**config.mk**
```make
export PLATFORM = asap7
export DESIGN_NAME = dma_arbiter
export DESIGN_NICKNAME = d
export VERILOG_FILES = /design/src/rtl/dma_arbiter.sv
export SDC_FILE = /design/constraint.sdc
export NUM_CORES = 1
export LEC_CHECK = 0
export BUFFER_PORTS_ARGS = -buffer_cell BUFx4_ASAP7_75t_R
export CAP_MARGIN = 30
export CORE_ASPECT_RATIO = 0.9
export CORE_MARGIN = 2.5
export CORE_UTILIZATION = 55
export CORNER = TC
export CTS_BUF_LIST = BUFx8_ASAP7_75t_R
export DETAILED_ROUTE_END_ITERATION = 16
export PLACE_DENSITY = 0.81
export SKIP_CTS_REPAIR_TIMING = 1
export SLEW_MARGIN = 20
export SYNTH_ARGS = -nofsm -noshare
export SYNTH_HDL_FRONTEND = slang
export SYNTH_SLANG_ARGS = --single-unit
```
**constraint.sdc**
```tcl
# times in ps, capacitances in fF
create_clock -name clk -period 750 [get_ports clk]
set_input_delay 75 -clock clk [delete_from_list [all_inputs] [get_ports clk]]
set_output_delay 75 -clock clk [all_outputs]
set_load 2 [all_outputs]
```
**src/rtl/dma_arbiter.sv**
```systemverilog
`default_nettype none
// ============================================================================
// Module   : dma_arbiter
// Purpose  : Arbitrates two DMA requesters and splits each accepted transfer
//            into bursts of at most MAX_BURST_BYTES that never cross a 4 KB
//            DRAM page. Define DMA_ARB_RR_EN for round-robin arbitration;
//            otherwise requester 0 has fixed priority.
// Revision : 1.0 - initial release
// ============================================================================

module dma_arbiter #(
    parameter int unsigned MAX_BURST_BYTES = 256
) (
    input  logic        clk,
    input  logic        rst_n,

    input  logic        req0_valid_i,
    input  logic        req0_read_i,
    input  logic [31:0] req0_addr_i,
    input  logic [31:0] req0_len_i,
    output logic        req0_ready_o,
    output logic        req0_done_o,

    input  logic        req1_valid_i,
    input  logic        req1_read_i,
    input  logic [31:0] req1_addr_i,
    input  logic [31:0] req1_len_i,
    output logic        req1_ready_o,
    output logic        req1_done_o,

    output logic        dma_cmd_valid_o,
    input  logic        dma_cmd_ready_i,
    output logic        dma_cmd_read_o,
    output logic [31:0] dma_cmd_addr_o,
    output logic [31:0] dma_cmd_len_o,
    input  logic        dma_done_i,

    output logic        busy_o,
    output logic        grant_o
);

    typedef enum logic [1:0] {
        S_IDLE  = 2'd0,
        S_ISSUE = 2'd1,
        S_WAIT  = 2'd2,
        S_DONE  = 2'd3
    } state_t;

    localparam logic [31:0] MAX_LEN = MAX_BURST_BYTES;

    state_t      state_q, state_d;
    logic [31:0] addr_q, addr_d;
    logic [31:0] rem_q, rem_d;
    logic        read_q, read_d;
    logic        grant_q, grant_d;

    logic        any_valid;
    logic        win;
    logic        accept;
    logic        sel_read;
    logic [31:0] sel_addr;
    logic [31:0] sel_len;
    logic [12:0] page_left;
    logic [31:0] burst_len;
    logic        issue;

    assign any_valid = req0_valid_i | req1_valid_i;

`ifdef DMA_ARB_RR_EN
    // rr_q names the requester favoured on a tie: the one not granted last.
    logic rr_q, rr_d;
    assign win = (req0_valid_i && req1_valid_i) ? rr_q : req1_valid_i;
`else
    assign win = ~req0_valid_i;
`endif

    assign sel_read = win ? req1_read_i : req0_read_i;
    assign sel_addr = win ? req1_addr_i : req0_addr_i;
    assign sel_len  = win ? req1_len_i  : req0_len_i;

    // Burst = min(remaining, MAX_BURST_BYTES, bytes left in this 4 KB page).
    assign page_left = 13'd4096 - {1'b0, addr_q[11:0]};

    always_comb begin
        burst_len = rem_q;
        if (burst_len > MAX_LEN) begin
            burst_len = MAX_LEN;
        end
        if (burst_len > {19'd0, page_left}) begin
            burst_len = {19'd0, page_left};
        end
    end

    always_comb begin
        state_d = state_q;
        addr_d  = addr_q;
        rem_d   = rem_q;
        read_d  = read_q;
        grant_d = grant_q;
        accept  = 1'b0;
`ifdef DMA_ARB_RR_EN
        rr_d    = rr_q;
`endif
        case (state_q)
            S_IDLE: begin
                if (any_valid && rst_n) begin
                    accept  = 1'b1;
                    grant_d = win;
                    read_d  = sel_read;
                    addr_d  = sel_addr;
                    rem_d   = sel_len;
`ifdef DMA_ARB_RR_EN
                    rr_d    = ~win;
`endif
                    state_d = (sel_len == 32'd0) ? S_DONE : S_ISSUE;
                end
            end
            S_ISSUE: begin
                if (dma_cmd_ready_i) begin
                    state_d = S_WAIT;
                end
            end
            S_WAIT: begin
                if (dma_done_i) begin
                    addr_d  = addr_q + burst_len;
                    rem_d   = rem_q - burst_len;
                    state_d = (rem_q == burst_len) ? S_DONE : S_ISSUE;
                end
            end
            S_DONE: begin
                state_d = S_IDLE;
            end
            default: begin
                state_d = S_IDLE;
            end
        endcase
    end

    always_ff @(posedge clk or negedge rst_n) begin
        if (!rst_n) begin
            state_q <= S_IDLE;
            addr_q  <= 32'd0;
            rem_q   <= 32'd0;
            read_q  <= 1'b0;
            grant_q <= 1'b0;
        end else begin
            state_q <= state_d;
            addr_q  <= addr_d;
            rem_q   <= rem_d;
            read_q  <= read_d;
            grant_q <= grant_d;
        end
    end

`ifdef DMA_ARB_RR_EN
    always_ff @(posedge clk or negedge rst_n) begin
        if (!rst_n) begin
            rr_q <= 1'b0;
        end else begin
            rr_q <= rr_d;
        end
    end
`endif

    // Working registers are frozen in ISSUE, so the command stays stable.
    assign issue           = (state_q == S_ISSUE);
    assign dma_cmd_valid_o = issue;
    assign dma_cmd_read_o  = issue & read_q;
    assign dma_cmd_addr_o  = issue ? addr_q : 32'd0;
    assign dma_cmd_len_o   = issue ? burst_len : 32'd0;

    assign req0_ready_o = accept & ~win;
    assign req1_ready_o = accept &  win;
    assign req0_done_o  = (state_q == S_DONE) & ~grant_q;
    assign req1_done_o  = (state_q == S_DONE) &  grant_q;

    assign busy_o  = (state_q != S_IDLE);
    assign grant_o = grant_q;

endmodule

`default_nettype wire
```
Yosys cells after proc, flatten, opt, wreduce, memory -nomap -nowiden
Cells that the tools add are included.
- add/sub/neg operators: 3
- $lt $le $gt $ge: 2
- equality and inequality tests: 7
- multiplexer cells: 21
- bitwise gates (word level): 8
- reductions and logical operators: 8
- operators by type and width (cell ; number):
    2-to-1 mux 32 bit ; 10
    one-hot mux 32 bit (2 select lines) ; 2
    adder 32 bit ; 1
    == test 32 bit ; 1
    > comparator 32 x 13 -> 1 bit ; 1
    > comparator 32 x 9 -> 1 bit, second input constant ; 1
    zero test 32 bit ; 1
    subtractor 32 bit ; 1
    subtractor 13 x 12 -> 13 bit, first input constant ; 1
    2-to-1 mux 2 bit ; 5
    one-hot mux 2 bit (4 select lines) ; 1
    inequality test 2 bit, second input constant ; 3
    AND reduction 3 bit ; 2
    bitwise AND 1 bit ; 5
    == test 2 bit, second input constant ; 2
    nonzero test 2 bit ; 2
    2-to-1 mux 1 bit ; 3
    == test 2 x 1 -> 1 bit, second input constant ; 1
    zero test 2 bit ; 1
    NOT 1 bit ; 2
    AND reduction 2 bit ; 1
    logical AND 1 bit ; 1
    OR 1 bit ; 1
- flip-flop bits (word level): 68
- input bits: 136
- output and inout bits: 72

Depth between registers and ports, before layout
Gate-level depths: netlist (run 1).
- depth after elaboration: 8
- depth in mapped cells: 20
- gate-level depth less buffers: 16

Worst setup path after synthesis (run 1)
OpenSTA, ideal clock, no wires.
- path type: reg-to-reg
- start point: register rem_q[15]
- end point: register addr_q[6]
- library setup time: 22.2 ps
- data arrival time: 637.4 ps
- slack: 90.4 ps
- cell stages (with the launch flop): 19
- buffers on the path: 2
- period minus slack after synthesis: 659.6 ps
- cell sequence: DFFASRHQNx1 AND4x1 AND3x1 BUFx2 AND5x1 OAI21x1 AO221x1 OR4x1 BUFx3 AO21x1 AND2x2 FAx1 AO211x2 AOI221x1 NOR2x1 MAJx2 XNOR2x2 NAND3x1 AND4x1
- cells in the longest elaborated chain, start to end: 7
- ends and longest elaborated chain (what ; RTL line ; RTL):
    start, declared ; 53 ; logic [31:0] rem_q, rem_d;
    start signal, assigned ; 149 ; rem_q <= rem_d;
    > comparator 32 x 9 -> 1 bit ; 86 ; if (burst_len > MAX_LEN) begin
    2-to-1 mux 32 bit * ; 86 ;
    > comparator 32 x 13 -> 1 bit ; 89 ; if (burst_len > {19'd0, page_left}) begin
    2-to-1 mux 32 bit * ; 89 ;
    adder 32 bit * ; 125 ; addr_d = addr_q + burst_len;
    2-to-1 mux 32 bit * ; 124 ; if (dma_done_i) begin
    one-hot mux 32 bit (2 select lines) * ; 104 ; case (state_q)
    end signal, assigned ; 148 ; addr_q <= addr_d;
    end, declared ; 52 ; logic [31:0] addr_q, addr_d;
Every way passes the cells marked *; elsewhere a longest branch is shown, timed or not. The select of a mux whose other input is x is not followed.
A chain may end at the register's enable or synchronous reset.

Worst setup path in the final report (run 1)
- start point: register addr_q[1]
- end point: register addr_q[6]
- cells in the longest elaborated chain, start to end: 6
- ends and longest elaborated chain (what ; RTL line ; RTL):
    subtractor 13 x 12 -> 13 bit ; 82 ; assign page_left = 13'd4096 - {1'b0, addr_q[11:0]};
    > comparator 32 x 13 -> 1 bit ; 89 ;
    2-to-1 mux 32 bit ; 89 ;
    adder 32 bit * ; 125 ;
    2-to-1 mux 32 bit * ; 124 ;
    one-hot mux 32 bit (2 select lines) * ; 104 ;
Marked as above.

==> key figures, run 1 <==
Run status
  • Status: finished clean

Pwr
  • Pwr/cell area: 8500 mW/mm^2
  • Gate power share: 0.699
  • Reg power frac: 0.223
  • NetSw: 591 uW
  • Clock network power share: 0.078
  • Max VDD drop: approximately 0.003 V
  • P_leak: 0.115 uW
  • Final Power: 1220 uW
  • Sw Ratio: 0.484
  • P_int: 629 uW

Final layout
  • Share of layout cells above drive strength 1: 0.368
  • N_diodes: 0
  • Nets: 1385
  • Commonest non-fill, non-tap cell in the layout: BUFx4
  • Most frequent cells in the layout: 184 x BUFx4, 117 x AO21x1, 96 x AND2x2, 76 x AND3x1
  • Layout Area Growth over Synthesis: 18.1%
  • Final cell count without fillers: 1354
  • Fillers: about 1200

Timing
  • Final setup viols: 0
  • Setup TNS: 0 ps
  • PnR worst setup slack: ~43 ps
  • Minimum clock period: 707 ps
  • Period utilization: 0.943
  • Layout Skew: 4.63 ps
  • Max Fclk: 1410 MHz
  • RSZ-0062 raised after global routing: false
  • Max Slew Vio Count: 0
  • Worst-Margin Slew: between 200 and 250 ps
  • Fin. Hold Viols: 0
  • Worst slew margin: 0.273

GRT
  • First-pass GRT wire length: around 5.5 mm
  • Total GRT Usage: 0.108
  • Largest net degree at the start of global routing: between 70 and 80
  • Grt ovf: 0
  • Vias in the first global route: ~10000

Route
  • DRC Markers: 0
  • DR vias: 11300
  • DR pass1 iterations: 4
  • WL/cell: 2.72 um
  • Routed wire length: between 3 and 4 mm
  • Starting DRC count in detailed routing: 340
  • Vias per inst: 8.31
  • ANT nets after route: 0

Clock tree
  • H-tree levels: 3
  • CTS clk-pin slew, worst paths: about 19 ps
  • Clk buf depth: 2
  • Clock Sinks: 68
  • CTS buffer count: 9
  • CTS root buffer: BUFx8
  • CTS tree: built
  • Worst-Skew Late Latency: 57 ps

Critical path
  • Worst setup SP type: flop
  • Worst-path maximum fanout: 14
  • Crit path capture type: flop
  • Critical Path AT: around 750 ps
  • R2R setup slack: 43 ps
  • Crit path kind: reg2reg
  • Required time of the critical path: 790 ps

Floorplan
  • Row cnt: 51
  • Die W: between 20 and 25 um
  • Die height: around 19 um
  • I/O pins: 208
  • Starting Density: 0.565
  • Die Area: a little under 400 um^2
  • CORE AREA: 215 um^2

Synth
  • Asr flop ratio synth: 1.00
  • Synth warnings: 1
  • Yosys cell types: 47
  • Mapped Avg Cell Area: between 0.1 and 0.15 um^2
  • Mapped cell area: 121 um^2
  • Cells after synthesis: 1043
  • Ys flop type: DFFASRHQNx1
  • Yosys reg bits: 68
  • Post-synthesis sequential area ratio: 0.212

Worst hold path
  • Hold Path Class: in2reg

Placed design
  • DP Wirelength: 2.86 mm
  • Port buffer count: 184
  • Placed Cells: 1338
  • Routability cong.: 0.622
  • DP Worst Slack: 56.6 ps

Job
  • Max_cap viols: 0
[path summary, 6_finish.rpt]
check	start	to	depth (start not counted)
worst max-delay path	addr_q[1]	addr_q[6]	16
worst min-delay path	dma_cmd_ready_i	state_q[0]	2
worst max register to register	addr_q[1]	addr_q[6]	16
worst min register to register	rem_q[22]	rem_q[22]	1
max in group asynchronous	rst_n	addr_q[0]	1
min in group asynchronous	rst_n	rem_q[11]	1
[synth_stat cells (all sizes together), types with 14 or more instances]
| cell | number | area [um^2] |
|---|---|---|
| XNOR2 | 24 | 3.85 |
| AND3 | 76 | 6.65 |
| AO21 | 118 | 10.3 |
| INV | 67 | 2.93 |
| NOR2 | 38 | 3.32 |
| AND2 | 99 | 8.84 |
| OA211 | 23 | 2.68 |
| AO32 | 30 | 3.50 |
| OR3 | 30 | 2.65 |
| NAND2 | 52 | 4.55 |
| OR2 | 31 | 2.71 |
| AOI21 | 58 | 6.77 |
| BUF | 105 | 8.09 |
| OA21 | 31 | 3.16 |
| DFFASRHQN | 68 | 25.8 |
| AND4 | 36 | 3.69 |
| OAI21 | 34 | 3.97 |
| AND5 | 14 | 1.81 |
[through the flow]
| stage | utilization | hold WS, ps | instance area [um^2] |
|---|---|---|---|
| after global routing | 0.667 | 31.6 | 143 |
| after global placement | 0.657 | 56.6 | 141 |
| final | 0.667 | 33.8 | 143 |
| after detailed placement | 0.657 | 56.8 | 141 |
| after CTS | 0.667 | 32.6 | 143 |
| after floorplan | - | 53.8 | 125 |
[worst max-delay path: stages (launching register included)]
cell and delay, ps:
DFFASRHQNx1 88, AND4x1 71, AND3x1 42, AND3x1 29, AOI211x1 39, OR5x1 65
AND2x4 36, AO21x1 36, AND2x2 35, FAx1 44, AO211x2 41, AOI221x1 20
NOR2x1 22, MAJx2 27, XNOR2x2 37, NAND3x1 17, AND4x1 35
[state kept, by name, indices dropped and copies added, names as in the netlist]
register,count
read_q,1
grant_o,1
state_q,2
rem_q,32
addr_q,32
[final cells by class]
class                   instances  area, um^2  area share
tie cells                      91        3.98      0.0278
inverters                      67        2.95      0.0205
repair buffers                209        21.0       0.147
well taps                     102        2.97      0.0207
clock inverters                 7       0.627     0.00437
flip-flops and latches         68        25.8       0.180
clock buffers                   9        1.57      0.0110
multi-input cells             801        84.5       0.589
[power groups by stage]
stage          logic, uW  registers (uW)  clock network, uW
6_report             852             272               95.0
3_5_place_dp         843             273                  0
2_1_floorplan        725             248                  0
3_3_place_gp         837             271                  0
5_1_grt              883             277               98.2
4_1_cts              846             270               94.4
[kinds of logic (layout without fill, tap and decap cells)]
family | count (synthesis) | in the layout | synth area share
AND/OR/NAND/NOR | 414 | 414 | 0.322
flip-flops | 68 | 68 | 0.212
AO/OA/AOI/OAI | 350 | 350 | 0.326
buffers and inverters | 172 | 292 | 0.0908
XOR/XNOR | 30 | 30 | 0.0396
adder cells (fa/ha/maj) | 7 | 7 | 0.00877
other | 2 | 91 | 0.000721
[metal layers]
| metal | GRT usage | routed length [um] |
|---|---|---|
| M2 | 0.241 | 1180 |
| M3 | 0.201 | 1650 |
| M4 | 0.0516 | 652 |
| M5 | 0.0343 | 189 |
| M6 | 0 | 0 |
| M7 | 0 | 0 |
Note: power is estimated with default switching activity, not from simulation.
==> run 2: changes to the inputs <==
CTS_CLUSTER_DIAMETER = 25   (was not set)
SETUP_SLACK_MARGIN = 50.0   (was not set)
==> key figures, run 2 (synthesized netlist as in run 1, its figures left out) <==
Critical path
  • Worst setup SP type: flop
  • Crit path capture type: flop
  • Worst-path maximum fanout: 12
  • Critical Path AT: 725 ps
  • Reg2reg path depth: 15
  • Required time of the critical path: ~800 ps
  • Crit path kind: reg2reg

Clock tree
  • H-tree levels: 3
  • Clock Sinks: 68
  • CTS root buffer: BUFx8
  • Clk buf depth: 2
  • CTS tree: built
  • CTS clk-pin slew, worst paths: around 19 ps
  • Worst-Skew Late Latency: 57 ps
  • CTS buffer count: 9

Timing
  • PnR worst setup slack: 62.9 ps
  • Max Fclk: 1460 MHz
  • Setup TNS: 0 ps
  • RSZ-0062 raised after global routing: false
  • Minimum clock period: 687 ps
  • Layout Skew: 4.70 ps
  • Fin. Hold Viols: 0
  • Period utilization: 0.916
  • Final setup viols: 0
  • Worst-Margin Slew: ~230 ps
  • Max Slew Vio Count: 0
  • Worst slew margin: 0.271

Floorplan
  • Die Area: 394 um^2
  • I/O pins: 208
  • Row cnt: between 50 and 60
  • CORE AREA: 215 um^2
  • Die height: 19.1 um
  • Starting Density: 0.565
  • Die W: 20.7 um

Route
  • M4 WL: around 640 um
  • DRC Markers: 0
  • DR vias: 11300
  • Routed wire length: 3.71 mm
  • WL M3: 1.68 mm
  • WL/cell: 2.71 um
  • Vias per inst: 8.28
  • Starting DRC count in detailed routing: around 330
  • ANT nets after route: 0
  • Wire length on M2: between 1 and 1.5 mm
  • DR pass1 iterations: 4

Final layout
  • Nets: 1401
  • Most frequent cells in the layout: 184 x BUFx4, 117 x AO21x1, 96 x AND2x2, 74 x AND3x1
  • N_diodes: 0
  • Commonest non-fill, non-tap cell in the layout: BUFx4
  • Share of layout cells above drive strength 1: 0.380
  • Layout Area Growth over Synthesis: 19.3%
  • Largest regs: addr_q (32), rem_q (32), state_q (2)

Run status
  • Status: finished clean

Pwr
  • Max VDD drop: 0.00293 V
  • P_leak: 0.117 uW
  • Pwr/cell area: about 8600 mW/mm^2

Job
  • Max_cap viols: 0

GRT
  • First-pass GRT wire length: 5.53 mm
  • Largest net degree at the start of global routing: 71
  • Grt ovf: 0
  • Vias in the first global route: 9820
  • Total GRT Usage: 0.108

Worst hold path
  • Hold Crit Depth: 2
  • Hold Path Class: in2reg

Placed design
  • Routability cong.: 0.622
  • Port buffer count: 184
  • DP Wirelength: 2.86 mm
  • DP Worst Slack: ~57 ps
run 2: power breakdown:
part,total [uW],switching [uW],internal [uW]
logic,878,471,407
registers,267,75.5,191
clock network,95.0,49.5,45.5
run 2: layout make-up:
cell class | instances | area (um^2)
multi-input combinational | 801 | 84.6
sequential | 68 | 25.8
inverter | 67 | 2.95
tap | 102 | 2.97
tie | 91 | 3.98
timing repair buffer | 225 | 22.4
fill | 1218 | 70.0
clock inverter | 7 | 0.627
clock buffer | 9 | 1.57
run 2: stage by stage:
stage          utilization  cell area, um^2  hold WS (ps)  std cells  total power (uW)
2_1_floorplan            -              125          53.8       1132               973
3_3_place_gp         0.657              141          56.6       1338              1110
3_5_place_dp         0.657              141          56.8       1338              1120
4_1_cts              0.667              143          32.6       1354              1210
5_1_grt              0.674              145          31.6       1370              1280
6_report             0.674              145          33.3       1370              1240
run 2: worst max-delay path, cell delays in order, from the launching register on:
cell and delay (ps):
DFFASRHQNx1 87, AND5x1 54, AND3x1 43, AND4x1 49
XNOR2x2 44, AOI211x1 18, OR4x1 42, BUFx3 33
AO21x1 49, AOI21x1 20, OR3x1 34, OR3x1 32
AO21x2 44, OAI21x1 46, OR5x1 38, AND3x1 25
run 2: path summary, 6_finish.rpt:
check | start | end | slack (ps)
min in group asynchronous | rst_n | rem_q[11] | 44
max | rem_q[10] | rem_q[27] | 63
min reg2reg | rem_q[22] | rem_q[22] | 57
max reg2reg | rem_q[10] | rem_q[27] | 63
max in group asynchronous | rst_n | addr_q[0] | 643
min | dma_cmd_ready_i | state_q[0] | 33
run 2: per-layer routing:
| layer | global-route usage | vias to the layer above |
|---|---|---|
| M7 | 0 | - |
| M6 | 0 | 0 |
| M5 | 0.0343 | 2 |
| M4 | 0.0516 | 140 |
| M3 | 0.201 | 1096 |
| M2 | 0.241 | 5991 |
| M1 | - | 4113 |
==> run 3: changes to the inputs <==
RECOVER_POWER = 100   (was not set)
==> key figures, run 3 (synthesized netlist as in run 1, its figures left out) <==
Critical path
  • Worst-path maximum fanout: 14
  • Worst-path cell chain: AND4x1 > AND3x1 > AND3x1 > AOI211x1 > OR5x1 > AND2x2 > AO21x1 > AND2x2 > FAx1 > AO211x2 > AOI221x1 > NOR2x1 > MAJx2 > XNOR2x2 > NAND3x1 > AND4x1
  • Crit path kind: reg2reg
  • Required time of the critical path: 790 ps
  • Worst setup SP type: flop
  • Critical Path AT: 737 ps
  • Slowest cell on the critical path: DFFASRHQNx1
  • Crit path capture type: flop
  • CP max stage delay: 80 ps

Timing
  • Minimum clock period: 697 ps
  • Final setup viols: 0
  • Hold WS: 33.6 ps
  • Period utilization: 0.929
  • Worst slew margin: -0.0817
  • Max Fclk: 1430 MHz
  • Worst-Margin Slew: 346 ps
  • Fin. Hold Viols: 0
  • RSZ-0062 raised after global routing: false
  • Setup TNS: 0 ps
  • Max Slew Vio Count: 70
  • Layout Skew: 3.97 ps

Floorplan
  • Starting Density: 0.565
  • Die Area: 394 um^2
  • Die W: ~21 um
  • CORE AREA: 215 um^2
  • Row cnt: 51
  • I/O pins: about 210
  • Die height: 19.1 um

GRT
  • Vias in the first global route: about 9800
  • Grt ovf: 0
  • Largest net degree at the start of global routing: 71
  • Total GRT Usage: 0.108
  • First-pass GRT wire length: 5.53 mm

Final layout
  • N_diodes: 0
  • Largest regs: addr_q (32), rem_q (32), state_q (2)
  • Nets: around 1400
  • Layout Area Growth over Synthesis: 19.1%
  • Most frequent cells in the layout: 183 x BUFx4, 117 x AO21x1, 99 x AND2x2, 74 x AND3x1
  • Commonest non-fill, non-tap cell in the layout: BUFx4
  • Share of layout cells above drive strength 1: 0.379

Clock tree
  • Clk buf depth: 2
  • CTS buffer count: 9
  • CTS clk-pin slew, worst paths: 19 ps
  • H-tree levels: 3
  • Clock Sinks: 68
  • Worst-Skew Late Latency: 57 ps
  • CTS tree: built
  • CTS root buffer: BUFx8

Worst hold path
  • Hold Path Class: in2reg

Route
  • DR pass1 iterations: 4
  • DRC Markers: 0
  • WL/cell: 2.71 um
  • Vias per inst: 8.26
  • ANT nets after route: 0
  • DR vias: 11300
  • Starting DRC count in detailed routing: between 300 and 400
  • Routed wire length: 3.71 mm

Job
  • Max_cap viols: 0

Pwr
  • Max VDD drop: 0.00292 V
  • P_leak: about 0.12 uW
  • Pwr/cell area: 8560 mW/mm^2

Run status
  • Violated checks: slew limit
  • Status: finished, violations left

Placed design
  • Port buffer count: 184
  • Routability cong.: 0.622
  • DP Wirelength: roughly 2.9 mm
## run 3: cell types whose count changed in the layout (fill, tap and decap cells not counted)
| cell | before | now |
|---|---|---|
| AND2x2 | 96 | 99 |
| AND2x4 | 3 | 0 |
| AND4x1 | 32 | 33 |
| AND4x2 | 4 | 3 |
| BUFx2 | 0 | 6 |
| BUFx3 | 40 | 35 |
| BUFx4 | 184 | 183 |
| OR3x1 | 28 | 29 |
| OR3x2 | 2 | 1 |
## run 3: power breakdown
part | internal [uW] | switching, uW | leakage, uW | total, uW
clock network | 45.5 | 49.2 | 0.00289 | 94.8
registers | 191 | 75.3 | 0.0122 | 267
logic | 406 | 470 | 0.101 | 876
## run 3: through the flow
stage	setup slack [ps]	cell area, um^2	total power (uW)	cells	utilization
after floorplan	90.4	125	973	1132	-
after global placement	69.0	141	1110	1338	0.657
after detailed placement	56.6	141	1120	1338	0.657
after CTS	53.3	143	1210	1354	0.667
after global routing	34.0	145	1280	1370	0.673
final	52.9	145	1240	1370	0.673
## run 3: final timing paths
kind	start	end	slack, ps	cells after the start
max in group asynchronous	rst_n	addr_q[0]	590	1
min in group asynchronous	rst_n	rem_q[16]	80	1
hold / removal	dma_cmd_ready_i	state_q[0]	34	2
setup / recovery	addr_q[1]	addr_q[6]	53	16
hold reg to reg	rem_q[22]	rem_q[22]	57	1
setup reg to reg	addr_q[1]	addr_q[6]	53	16
## run 3: cell type report
class                   count  area [um^2]
tie cells                  91         3.98
flip-flops and latches     68         25.8
repair buffers            225         22.3
fillers                  1223         70.3
clock inverters             7        0.627
well taps                 102         2.97
clock buffers               9         1.57
multi-input cells         801         84.4
inverters                  67         2.95
## run 3: critical path: cells and delay by family (launching register included)
kind / cells / cell delay, ps
DFF: 1 / 80
xor gates and xnor gates: 1 / 38
and+or+nand+nor: 9 / 354
AOI/OAI and AO/OA: 4 / 139
adders and majority gates: 2 / 65
## run 3: metal layers
metal,global-route usage,vias up,share of wire,wire length [um]
M1,-,4113,-,-
M2,0.241,5935,0.32,1190
M3,0.201,1117,0.45,1670
M4,0.0516,150,0.17,647
M5,0.0343,2,0.052,194
M6,0,0,0.00054,2
M7,0,-,0,0
